<file path="src/rtl/pin_io_stage.sv">
// Pad-side I/O stage: input synchroniser, per-pin deglitch filter, edge flags, registered pad outputs.
// Optional filter counters are built only when PIN_IO_FILTER_EN is defined.
module pin_io_stage #(
  parameter int unsigned PINS        = 32,
  parameter int unsigned SYNC_STAGES = 2,
  parameter int unsigned FILT_BITS   = 4
) (
  input  logic                 clk_cog,
  input  logic                 nres,
  input  logic [PINS-1:0]      pad_in,
  input  logic [FILT_BITS-1:0] filt_len,
  output logic [PINS-1:0]      pin_in,
  output logic [PINS-1:0]      edge_rise,
  output logic [PINS-1:0]      edge_fall,
  input  logic [PINS-1:0]      pin_out,
  input  logic [PINS-1:0]      pin_dir,
  output logic [PINS-1:0]      pad_out,
  output logic [PINS-1:0]      pad_oe
);

  logic [PINS-1:0] r_sync [SYNC_STAGES];
  logic [PINS-1:0] r_pin_in;
  logic [PINS-1:0] r_rise;
  logic [PINS-1:0] r_fall;
  logic [PINS-1:0] r_pad_out;
  logic [PINS-1:0] r_pad_oe;
  logic [PINS-1:0] w_s;
  logic [PINS-1:0] w_pin_next;

  always_ff @(posedge clk_cog or negedge nres) begin
    if (!nres) begin
      for (int unsigned k = 0; k < SYNC_STAGES; k++) r_sync[k] <= '0;
    end else begin
      r_sync[0] <= pad_in;
      for (int unsigned k = 1; k < SYNC_STAGES; k++) r_sync[k] <= r_sync[k-1];
    end
  end

  assign w_s = r_sync[SYNC_STAGES-1];

`ifdef PIN_IO_FILTER_EN
  logic [FILT_BITS-1:0] r_cnt      [PINS];
  logic [FILT_BITS-1:0] w_cnt_next [PINS];
  logic [FILT_BITS:0]   w_inc      [PINS];

  // Compare is one bit wider so cnt+1 can never alias to zero.
  always_comb begin
    w_pin_next = r_pin_in;
    for (int unsigned i = 0; i < PINS; i++) begin
      w_cnt_next[i] = '0;
      w_inc[i]      = {1'b0, r_cnt[i]} + {{FILT_BITS{1'b0}}, 1'b1};
      if (w_s[i] != r_pin_in[i]) begin
        if (w_inc[i] >= {1'b0, filt_len}) w_pin_next[i] = w_s[i];
        else                              w_cnt_next[i] = w_inc[i][FILT_BITS-1:0];
      end
    end
  end

  always_ff @(posedge clk_cog or negedge nres) begin
    if (!nres) begin
      for (int unsigned i = 0; i < PINS; i++) r_cnt[i] <= '0;
    end else begin
      for (int unsigned i = 0; i < PINS; i++) r_cnt[i] <= w_cnt_next[i];
    end
  end
`else
  logic w_unused_filt_len;
  assign w_unused_filt_len = ^filt_len;
  assign w_pin_next        = w_s;
`endif

  always_ff @(posedge clk_cog or negedge nres) begin
    if (!nres) begin
      r_pin_in  <= '0;
      r_rise    <= '0;
      r_fall    <= '0;
      r_pad_out <= '0;
      r_pad_oe  <= '0;
    end else begin
      r_pin_in  <= w_pin_next;
      r_rise    <= w_pin_next & ~r_pin_in;
      r_fall    <= ~w_pin_next & r_pin_in;
      r_pad_out <= pin_out;
      r_pad_oe  <= pin_dir;
    end
  end

  assign pin_in    = r_pin_in;
  assign edge_rise = r_rise;
  assign edge_fall = r_fall;
  assign pad_out   = r_pad_out;
  assign pad_oe    = r_pad_oe;

endmodule

</file>
<file path="config.mk">
export PLATFORM = ihp-sg13g2
export DESIGN_NAME = pin_io_stage
export DESIGN_NICKNAME = d
export VERILOG_FILES = /design/src/rtl/pin_io_stage.sv
export SDC_FILE = /design/constraint.sdc
export NUM_CORES = 1
export LEC_CHECK = 0
export BUFFER_PORTS_ARGS = -buffer_cell sg13g2_buf_4
export CELL_PAD_IN_SITES_DETAIL_PLACEMENT = 0
export CELL_PAD_IN_SITES_GLOBAL_PLACEMENT = 1
export CORE_AREA = 30 30 197 200
export CTS_BUF_LIST = sg13g2_buf_8
export CTS_CLUSTER_DIAMETER = 50
export DETAILED_ROUTE_END_ITERATION = 7
export DIE_AREA = 0 0 227 230
export HOLD_SLACK_MARGIN = 0.03
export PLACE_DENSITY = 0.79
export SLEW_MARGIN = 15
export SYNTH_ARGS = -nofsm -noshare
export SYNTH_HDL_FRONTEND = slang
export SYNTH_SLANG_ARGS = --single-unit
</file>
<file path="constraint.sdc">
create_clock -name clk_cog -period 0.8 [get_ports clk_cog]
set_clock_uncertainty 0.15 [all_clocks]
set_input_delay 0.2 -clock clk_cog [delete_from_list [all_inputs] [get_ports clk_cog]]
set_output_delay 0.2 -clock clk_cog [all_outputs]
set_load 0.02 [all_outputs]
</file>
After elaboration in Yosys (flattened, before gate mapping)

Cells that the tools add are included.

Output and inout port bits: 160
Register bits: 224

Bitwise gates (word level): 4

Operators by type and width:

| operator         | number |
|---|---|
| $and A32 B32 Y32 | 2 |
| $not A32 Y32     | 2 |

Logic depth before layout (Yosys ltp)

Gate-level depths: netlist of the first run.

Depth in word-level cells: 2
Depth in mapped cells: 1
Depth with buffers taken out: 1

Worst setup path before layout of the first run

No wires, ideal clock.

Kind: register -> register
Start point: reg r_pin_in[0] (netlist: pin_in[0])
End point: reg r_fall[0] (netlist: edge_fall[0])
Buffers on the path: 0
Setup slack: 201 ps
Required time: 530 ps
Stages on the path, launching flop included: 2
Arrival: 329 ps
Cells stage by stage: dfrbpq_1 > nor2b_1

Longest elaborated chain between the ends: 1

Ends and longest elaborated chain:

| what                   | line | source |
|---|---|---|
| from (decl)            | 22   | `logic [PINS-1:0] r_pin_in;` |
| from (signal assigned) | 80   | `r_pin_in <= w_pin_next;` |
| $and A32 B32 Y32       | 82   | `r_fall <= ~w_pin_next & r_pin_in;` |
| to (signal assigned)   | 82   |  |
| to (decl)              | 24   | `logic [PINS-1:0] r_fall;` |

Every way passes these cells.

Worst setup path in the final report of the first run

Start point: reg r_pin_in[3] (netlist: pin_in[3])
End point: out pin_in[3]

RTL lines:

| what      | line | source |
|---|---|---|
| to (decl) | 12   | `output logic [PINS-1:0] pin_in,` |

No word-level cell between the ends.

==> results of run 1 <==
-- cell families after synthesis --
| logic type | count (synthesis) | synth area share |
|---|---|---|
| flops | 224 | 0.950 |
| simple gates | 64 | 0.0503 |
-- state kept, by name (all words and copies together), names as in the netlist --
register / flops
pad_out: 32
pin_in: 32
w_pin_next: 32
r_sync: 32
edge_rise: 32
pad_oe: 32
edge_fall: 32
-- synthesized netlist by cell type --
library cell,n
dfrbpq_1,224
nor2b_1,64
-- report_power, final --
part / switching, µW / internal (µW) / total [µW]
registers: 221 / 15600 / 15800
logic: 748 / 1490 / 2240
clock network: 2880 / 3930 / 6810
total: 3850 / 21000 / 24800
-- layout make-up --
cell class	count	area, µm²
multi-input combinational	64	581
clock buffer	42	991
fill	860	6800
sequential	224	11200
clock inverter	8	63.5
timing repair buffer	435	8050
-- routing by layer --
layer   share of wire  global-route usage
Metal3           0.41               0.117
Metal4         0.0050            0.000256
Metal2           0.58               0.202
Metal5              0                   0
-- what timing repair did --
action / CTS / global route
endpoints found under the setup margin: 160 / 160
gates resized for setup: 230 / 63
hold buffers: 96 / 0
setup buffers: 25 / 11
hold endpoints to repair: 96 / 0
-- worst paths after layout --
path	from	to	slack, ns	cells after the start
max in group asynchronous	nres	pin_in[11]	0.06	4
min reg2reg	r_sync[63]	w_pin_next[31]	0.04	0
max reg2reg	pin_in[7]	edge_fall[7]	0.07	3
min in group asynchronous	nres	pad_out[18]	0.09	2
min	r_sync[63]	w_pin_next[31]	0.04	0
max	pin_in[3]	pin_in[3]	-0.12	1
-- worst register-to-register path, stage by stage, from the launching register on --
cell	delay (ns)
dfrbpq_2	0.20
buf_1	0.07
buf_1	0.07
nor2b_1	0.11
-- stage by stage --
| stage | total power (µW) | hold slack (ns) |
|---|---|---|
| after floorplan | 16000 | 0.0336 |
| after detailed placement | 17200 | 0.0342 |
| final | 24800 | 0.0360 |
| after global placement | 17100 | 0.0338 |
| after global routing | 25500 | 0.0356 |
| after CTS | 24700 | 0.0343 |
==> flow_summary.toml, run 1 <==
[run_status]
outcome = "complete, but fails checks"
violations = "negative setup slack"

[cts]
clock-sinks = 224
clkTransAtPathRegs_ns = 0.03
cts_root_buf = "buf_8"
cts_tree = "done"
clkLatencyLatePin_ns = 0.27
cts_max_level = 3
ctsLongestPathBuffers = 3
cts_buffers = 40

[detailed_routing]
dr.pass1.iters = 4
dr_wl_metal3_um = 12900
wl_per_cell_um = 40.5
dr.first_iter.drc_count = 178
post-route-drc-count = 0
metal2_length_um = 18200
metal4_wirelength_um = 158
vias_per_cell = 5.17
num_vias = 4000
ant_nets = 0
wirelength_um = 31300

[sta]
fin_crit_ns = 0.917
setup_tns_ns = -14.56
rsz0062_at_grt = "yes"
drv_fanout = 0
maxSlewViolCount = 0
tightest_slew_ns = 0.202
setup_slack_ns = -0.117
slew_headroom = 0.919
setup_viol = 160
clock.fmax_mhz = 1090
fin_crit_sh = 1.15
hold_violations = 0

[synth]
yosys.cell_types.count = 2
ys_warn_count = 1
synth_top_cells_by_area = "dfrbpq_1, nor2b_1"
yosysTopAreaCell = "dfrbpq_1"
syn_avg_cell_area_um2 = 40.1
syn-num-nets = 390
ys_ff_latch = 224
synth_area_mm2 = 0.0116
yosysSeqAreaShare = 0.950
syn_inst = 288
synth_top_cell_area_share = 0.950

[cells_and_area]
final_common_cell = "buf_8"
fin_util = 0.754
drive_above_1_share = 0.618
antennaDiodeCount = 0
final_cells = 773
fin_nets = 867
area_growth_pct = 80.9
layout_common_cells = "buf_8, dfrbpq_2, buf_4, dlygate4sd3_1, dfrbpq_1"
fin_area_mm2 = 0.0209

[job]
drv_cap = 0

[setup_path]
path_cells = "buf_8"
required_ns = 0.45
critPathMaxStageDelay_ns = 0.21
cp.buffers_inverters = 1
cp_max_fo = 2
crit_arrival_ns = 0.57
critPathKind = "flip-flop to output port"
crit_family = "flip-flops"
crit_path_start_kind = "flip-flop"
slowest_stage = "dfrbpq_2"
cp-end-kind = "output port"

[floorplanning]
nWellTaps = 0
start_util = 0.417
die_x_um = 227
rows = 44
dieArea_mm2 = 0.0522
ios = 262
core_area_mm2 = 0.0277
die_h_um = 230

[placement]
placed_area_mm2 = 0.0163
hpwlAfterDp_um = 20800
globalplace.congestion = 0.619
io_buffer_count = 257
dpl.cell_count = 591
preCtsSetupSlack_ns = -0.223

[grt]
grt-ovfl-total = 0
antenna_found_initial = 0
grt_max_degree = 9
grt_pass1_vias = 4542
grt_pass1_wl_um = 42600
track_usage = 0.0774

[hold_path]
hp-class = "flip-flop to flip-flop"

[pwr]
ir_drop_v = 0.0140
p_leak_uw = 0.739
p_per_area_mw_per_mm2 = 1190
No activity file was read; power rests on OpenSTA's default activity.
==> inputs of run 2 (changes only) <==
CELL_PAD_IN_SITES_DETAIL_PLACEMENT = 1   (was 0)
==> run 2 against run 1 <==
  * The run still ends with negative setup slack unresolved
  * Fmax shrank 1.2%
  * Sequential power is essentially flat
  * Global-route usage grew 1.2 points
  * Largest cell class unchanged
==> flow_summary.toml, run 2 (synthesis gave the netlist of run 1 again) <==
[run_status]
outcome = "complete, but fails checks"
violations = "negative setup slack"

[sta]
clock.fmax_mhz = 1080
holdWs_ns = 0.0415
slew_headroom = 0.904
setup_tns_ns = -15.38
tightest_slew_ns = 0.241
setup_slack_ns = -0.127
fin_crit_sh = 1.16
hold_violations = 0
fin_crit_ns = 0.927
setup_viol = 160
rsz0062_at_grt = "yes"
maxSlewViolCount = 0
drv_fanout = 0

[grt]
grt_pass1_wl_um = 48700
grt_pass1_vias = 4865
antenna_found_initial = 0
track_usage = 0.0898
grt-ovfl-total = 0
grt_max_degree = 9

[setup_path]
crit_start = "edge_rise[20]"
crit_family = "flip-flops"
crit_path_start_kind = "flip-flop"
required_ns = 0.45
cp.buffers_inverters = 1
cp-end-kind = "output port"
crit_arrival_ns = 0.58
slowest_stage = "dfrbpq_2"
cp_max_fo = 1
critPathKind = "flip-flop to output port"
worst_r2r_startpoint = "pin_in[8]"
critPathMaxStageDelay_ns = 0.21
path_cells = "buf_8"
rrSetupSlack_ns = 0.01

[floorplanning]
start_util = 0.417
nWellTaps = 0
die_h_um = 230
dieArea_mm2 = 0.0522
core_area_mm2 = 0.0277
ios = 262
rows = 44
die_x_um = 227

[placement]
io_buffer_count = 257
globalplace.congestion = 0.619
hpwlAfterDp_um = 21600
placed_area_mm2 = 0.0163
preCtsSetupSlack_ns = -0.223

[cts]
cts_tree = "done"
clkTransAtPathRegs_ns = 0.03
clkLatencyLatePin_ns = 0.28
cts_root_buf = "buf_8"
ctsLongestPathBuffers = 3
cts_max_level = 3
clock-sinks = 224
cts_buffers = 41

[detailed_routing]
ant_nets = 0
num_vias = 4173
wirelength_um = 35400
dr.pass1.iters = 4
post-route-drc-count = 0
vias_per_cell = 5.34
dr.first_iter.drc_count = 147
wl_per_cell_um = 45.4

[cells_and_area]
layout_common_cells = "buf_8, dfrbpq_2, buf_4, dlygate4sd3_1, dfrbpq_1"
final_common_cell = "buf_8"
fin_nets = 873
fin_area_mm2 = 0.0210
drive_above_1_share = 0.616
area_growth_pct = 81.5
antennaDiodeCount = 0

[pwr]
p_per_area_mw_per_mm2 = 1200
ir_drop_v = 0.0134
p_leak_uw = 0.641

[hold_path]
hp-class = "flip-flop to flip-flop"
min_from = "r_sync[43]"

[job]
drv_cap = 0
==> run 2: path summary, 6_finish.rpt <==
kind | depth (start not counted) | to
setup / recovery | 1 | edge_rise[20]
hold / removal | 0 | w_pin_next[11]
setup reg to reg | 3 | edge_fall[8]
hold reg to reg | 0 | w_pin_next[11]
max in group asynchronous | 4 | pin_in[30]
min in group asynchronous | 2 | pad_out[18]
==> run 2: power by group <==
part           internal, µW  switching, µW  total, µW
registers             15600            242      15800
clock network          3970           3110       7080
logic                  1500            788       2290
total                 21000           4140      25200
==> run 2: final cells by class <==
cell class                 count  area [µm²]
clock inverter                11        92.5
sequential                   224       11200
multi-input combinational     64         588
fill                        1163        6730
timing repair buffer         440        8090
clock buffer                  42         991
==> run 2: per-layer routing <==
metal / GRT usage / share of wire / routed length (µm)
Metal5: 0 / 0 / 0
Metal4: 0.00205 / 0.0084 / 297
Metal3: 0.132 / 0.41 / 14700
Metal2: 0.237 / 0.58 / 20500
==> run 2: repair_timing <==
item | 4_1_cts | 5_1_grt
hold buffers | 96 | 0
hold endpoints to repair | 96 | 0
setup endpoints to repair | 160 | 160
resized for setup | 235 | 62
setup buffers | 28 | 13
==> run 2: metrics by stage <==
step,std cells,util,power (µW)
final,781,0.757,25200
after global routing,781,0.757,25800
after CTS,768,0.750,24900
after detailed placement,591,0.589,17200
after global placement,589,0.589,17100
after floorplan,288,-,16000
==> inputs of run 3 (changes only) <==
GPL_TIMING_DRIVEN = 1   (was not set)
clock period = 1.05 ns   (was 0.8 ns; I/O delays follow)
==> run 3 against run 2 <==
  * The run now ends clean
  * First-iteration DRC count increased by 1.4%
  * Worst hold slack improved by 0.00086 ns
  * Register-to-register slack better by 0.36 ns
  * Global-route usage decreased by 1.1 points
  * Non-clock buffer count decreased by 43
  * Sequential share of layout area up 5.6 points
  * Clock power down 25%
  * Critical endpoint is now pad_out[12]
  * Largest power group unchanged
  * Highest routed layer unchanged
==> flow_summary.toml, run 3 (synthesis gave the netlist of run 1 again) <==
[detailed_routing]
post-route-drc-count = 0
metal2_length_um = 17500
dr.pass1.iters = 4
dr_wl_metal3_um = 13300
ant_nets = 0
wl_per_cell_um = 42.3
vias_per_cell = 5.23
dr.first_iter.drc_count = 149
metal4_wirelength_um = 354
wirelength_um = 31200
num_vias = 3854

[cts]
ctsLongestPathBuffers = 3
cts_buffers = 41
cts_root_buf = "buf_8"
clkTransAtPathRegs_ns = 0.03
cts_tree = "done"
cts_max_level = 3
clkLatencyLatePin_ns = 0.27
clock-sinks = 224

[sta]
tightest_slew_ns = 0.247
fin_crit_ns = 1.01
hold_violations = 0
setup_viol = 0
setup_slack_ns = 0.0382
fin_crit_sh = 0.964
drv_fanout = 0
setup_tns_ns = 0
slew_headroom = 0.902
maxSlewViolCount = 0
clock.fmax_mhz = 988

[cells_and_area]
area_growth_pct = 61.1
fin_nets = 830
drive_above_1_share = 0.468
final_common_cell = "buf_4"
layout_common_cells = "buf_4, dfrbpq_1, dlygate4sd3_1, nor2b_1, buf_8"
antennaDiodeCount = 0
fill_cells = 1335

[floorplanning]
rows = 44
die_x_um = 227
core_area_mm2 = 0.0277
nWellTaps = 0
ios = 262
start_util = 0.417
dieArea_mm2 = 0.0522
die_h_um = 230

[grt]
grt_pass1_vias = 4499
grt_max_degree = 9
track_usage = 0.0788
antenna_found_initial = 0
grt-ovfl-total = 0
grt_pass1_wl_um = 43400

[placement]
preCtsSetupSlack_ns = -0.127
hpwlAfterDp_um = 21800
io_buffer_count = 257
globalplace.congestion = 0.625

[setup_path]
cp-end-kind = "output port"
reg2regPathDepth = 1
crit_arrival_ns = 0.60
rrSetupSlack_ns = 0.37
crit_path_start_kind = "flip-flop"
path_cells = "buf_8"
required_ns = 0.64
crit_start = "pad_out[12]"
critPathMaxStageDelay_ns = 0.22
critPathKind = "flip-flop to output port"
worst_r2r_startpoint = "w_pin_next[8]"
slowest_stage = "dfrbpq_1"
cp.buffers_inverters = 1
crit_family = "flip-flops"
cp_max_fo = 1
r2r-end = "edge_rise[8]"

[hold_path]
min_path_cells = 0
min_from = "r_sync[33]"
hp-class = "flip-flop to flip-flop"
worstHoldEndpoint = "w_pin_next[1]"

[pwr]
ir_drop_v = 0.0264
p_leak_uw = 0.710
p_per_area_mw_per_mm2 = 994
power.total_uw = 18500

[run_status]
outcome = "complete, no violations"

[job]
drv_cap = 0
==> run 3: cell types whose count changed in the layout (fill, tap and decap cells not counted), moves of 3 or more <==
cell / change
buf_8: -164
buf_4: +154
dfrbpq_1: +120
dfrbpq_2: -120
buf_1: -28
buf_16: -7
buf_2: +3
==> run 3: repair_timing <==
item	CTS	global route
resized for setup	0	25
hold endpoints to repair	96	0
setup endpoints to repair	0	21
hold buffers	96	0
setup buffers	0	0
==> run 3: layout make-up <==
class                      count  area [µm²]  share of cell area
timing repair buffer         397        5940               0.319
sequential                   224       11000               0.591
multi-input combinational     64         581              0.0312
clock inverter                 9        81.6             0.00439
clock buffer                  43        1010              0.0545
==> run 3: metrics by stage <==
step	instances	util	hold WS, ns	instance area, µm²
CTS	737	0.668	0.0433	18500
detailed placement	589	0.572	0.0358	15800
floorplan	288	-	0.0336	11600
finish	737	0.672	0.0424	18600
global route	737	0.672	0.0438	18600
global placement	588	0.571	0.0343	15800
==> run 3: routing by layer <==
metal	GRT usage	up-vias	part of all wire
Metal5	0	-	0
Metal4	0.00290	0	0.011
Metal3	0.119	20	0.43
Metal2	0.203	1835	0.56
Metal1	-	1999	-
==> run 3: report_power, final <==
part / internal (µW) / switching (µW)
logic: 773 / 535
registers: 11800 / 131
clock network: 3080 / 2220
total: 15600 / 2880
==> run 3: how the worst max path moves through the flow <==
stage | end | cells after the start
2_1_floorplan | pin_in[0] | 0
3_3_place_gp | pin_in[22] | 3
3_5_place_dp | edge_fall[28] | 4
4_1_cts | pin_in[27] | 1
5_1_grt | pad_out[12] | 1
6_report | pad_out[12] | 1
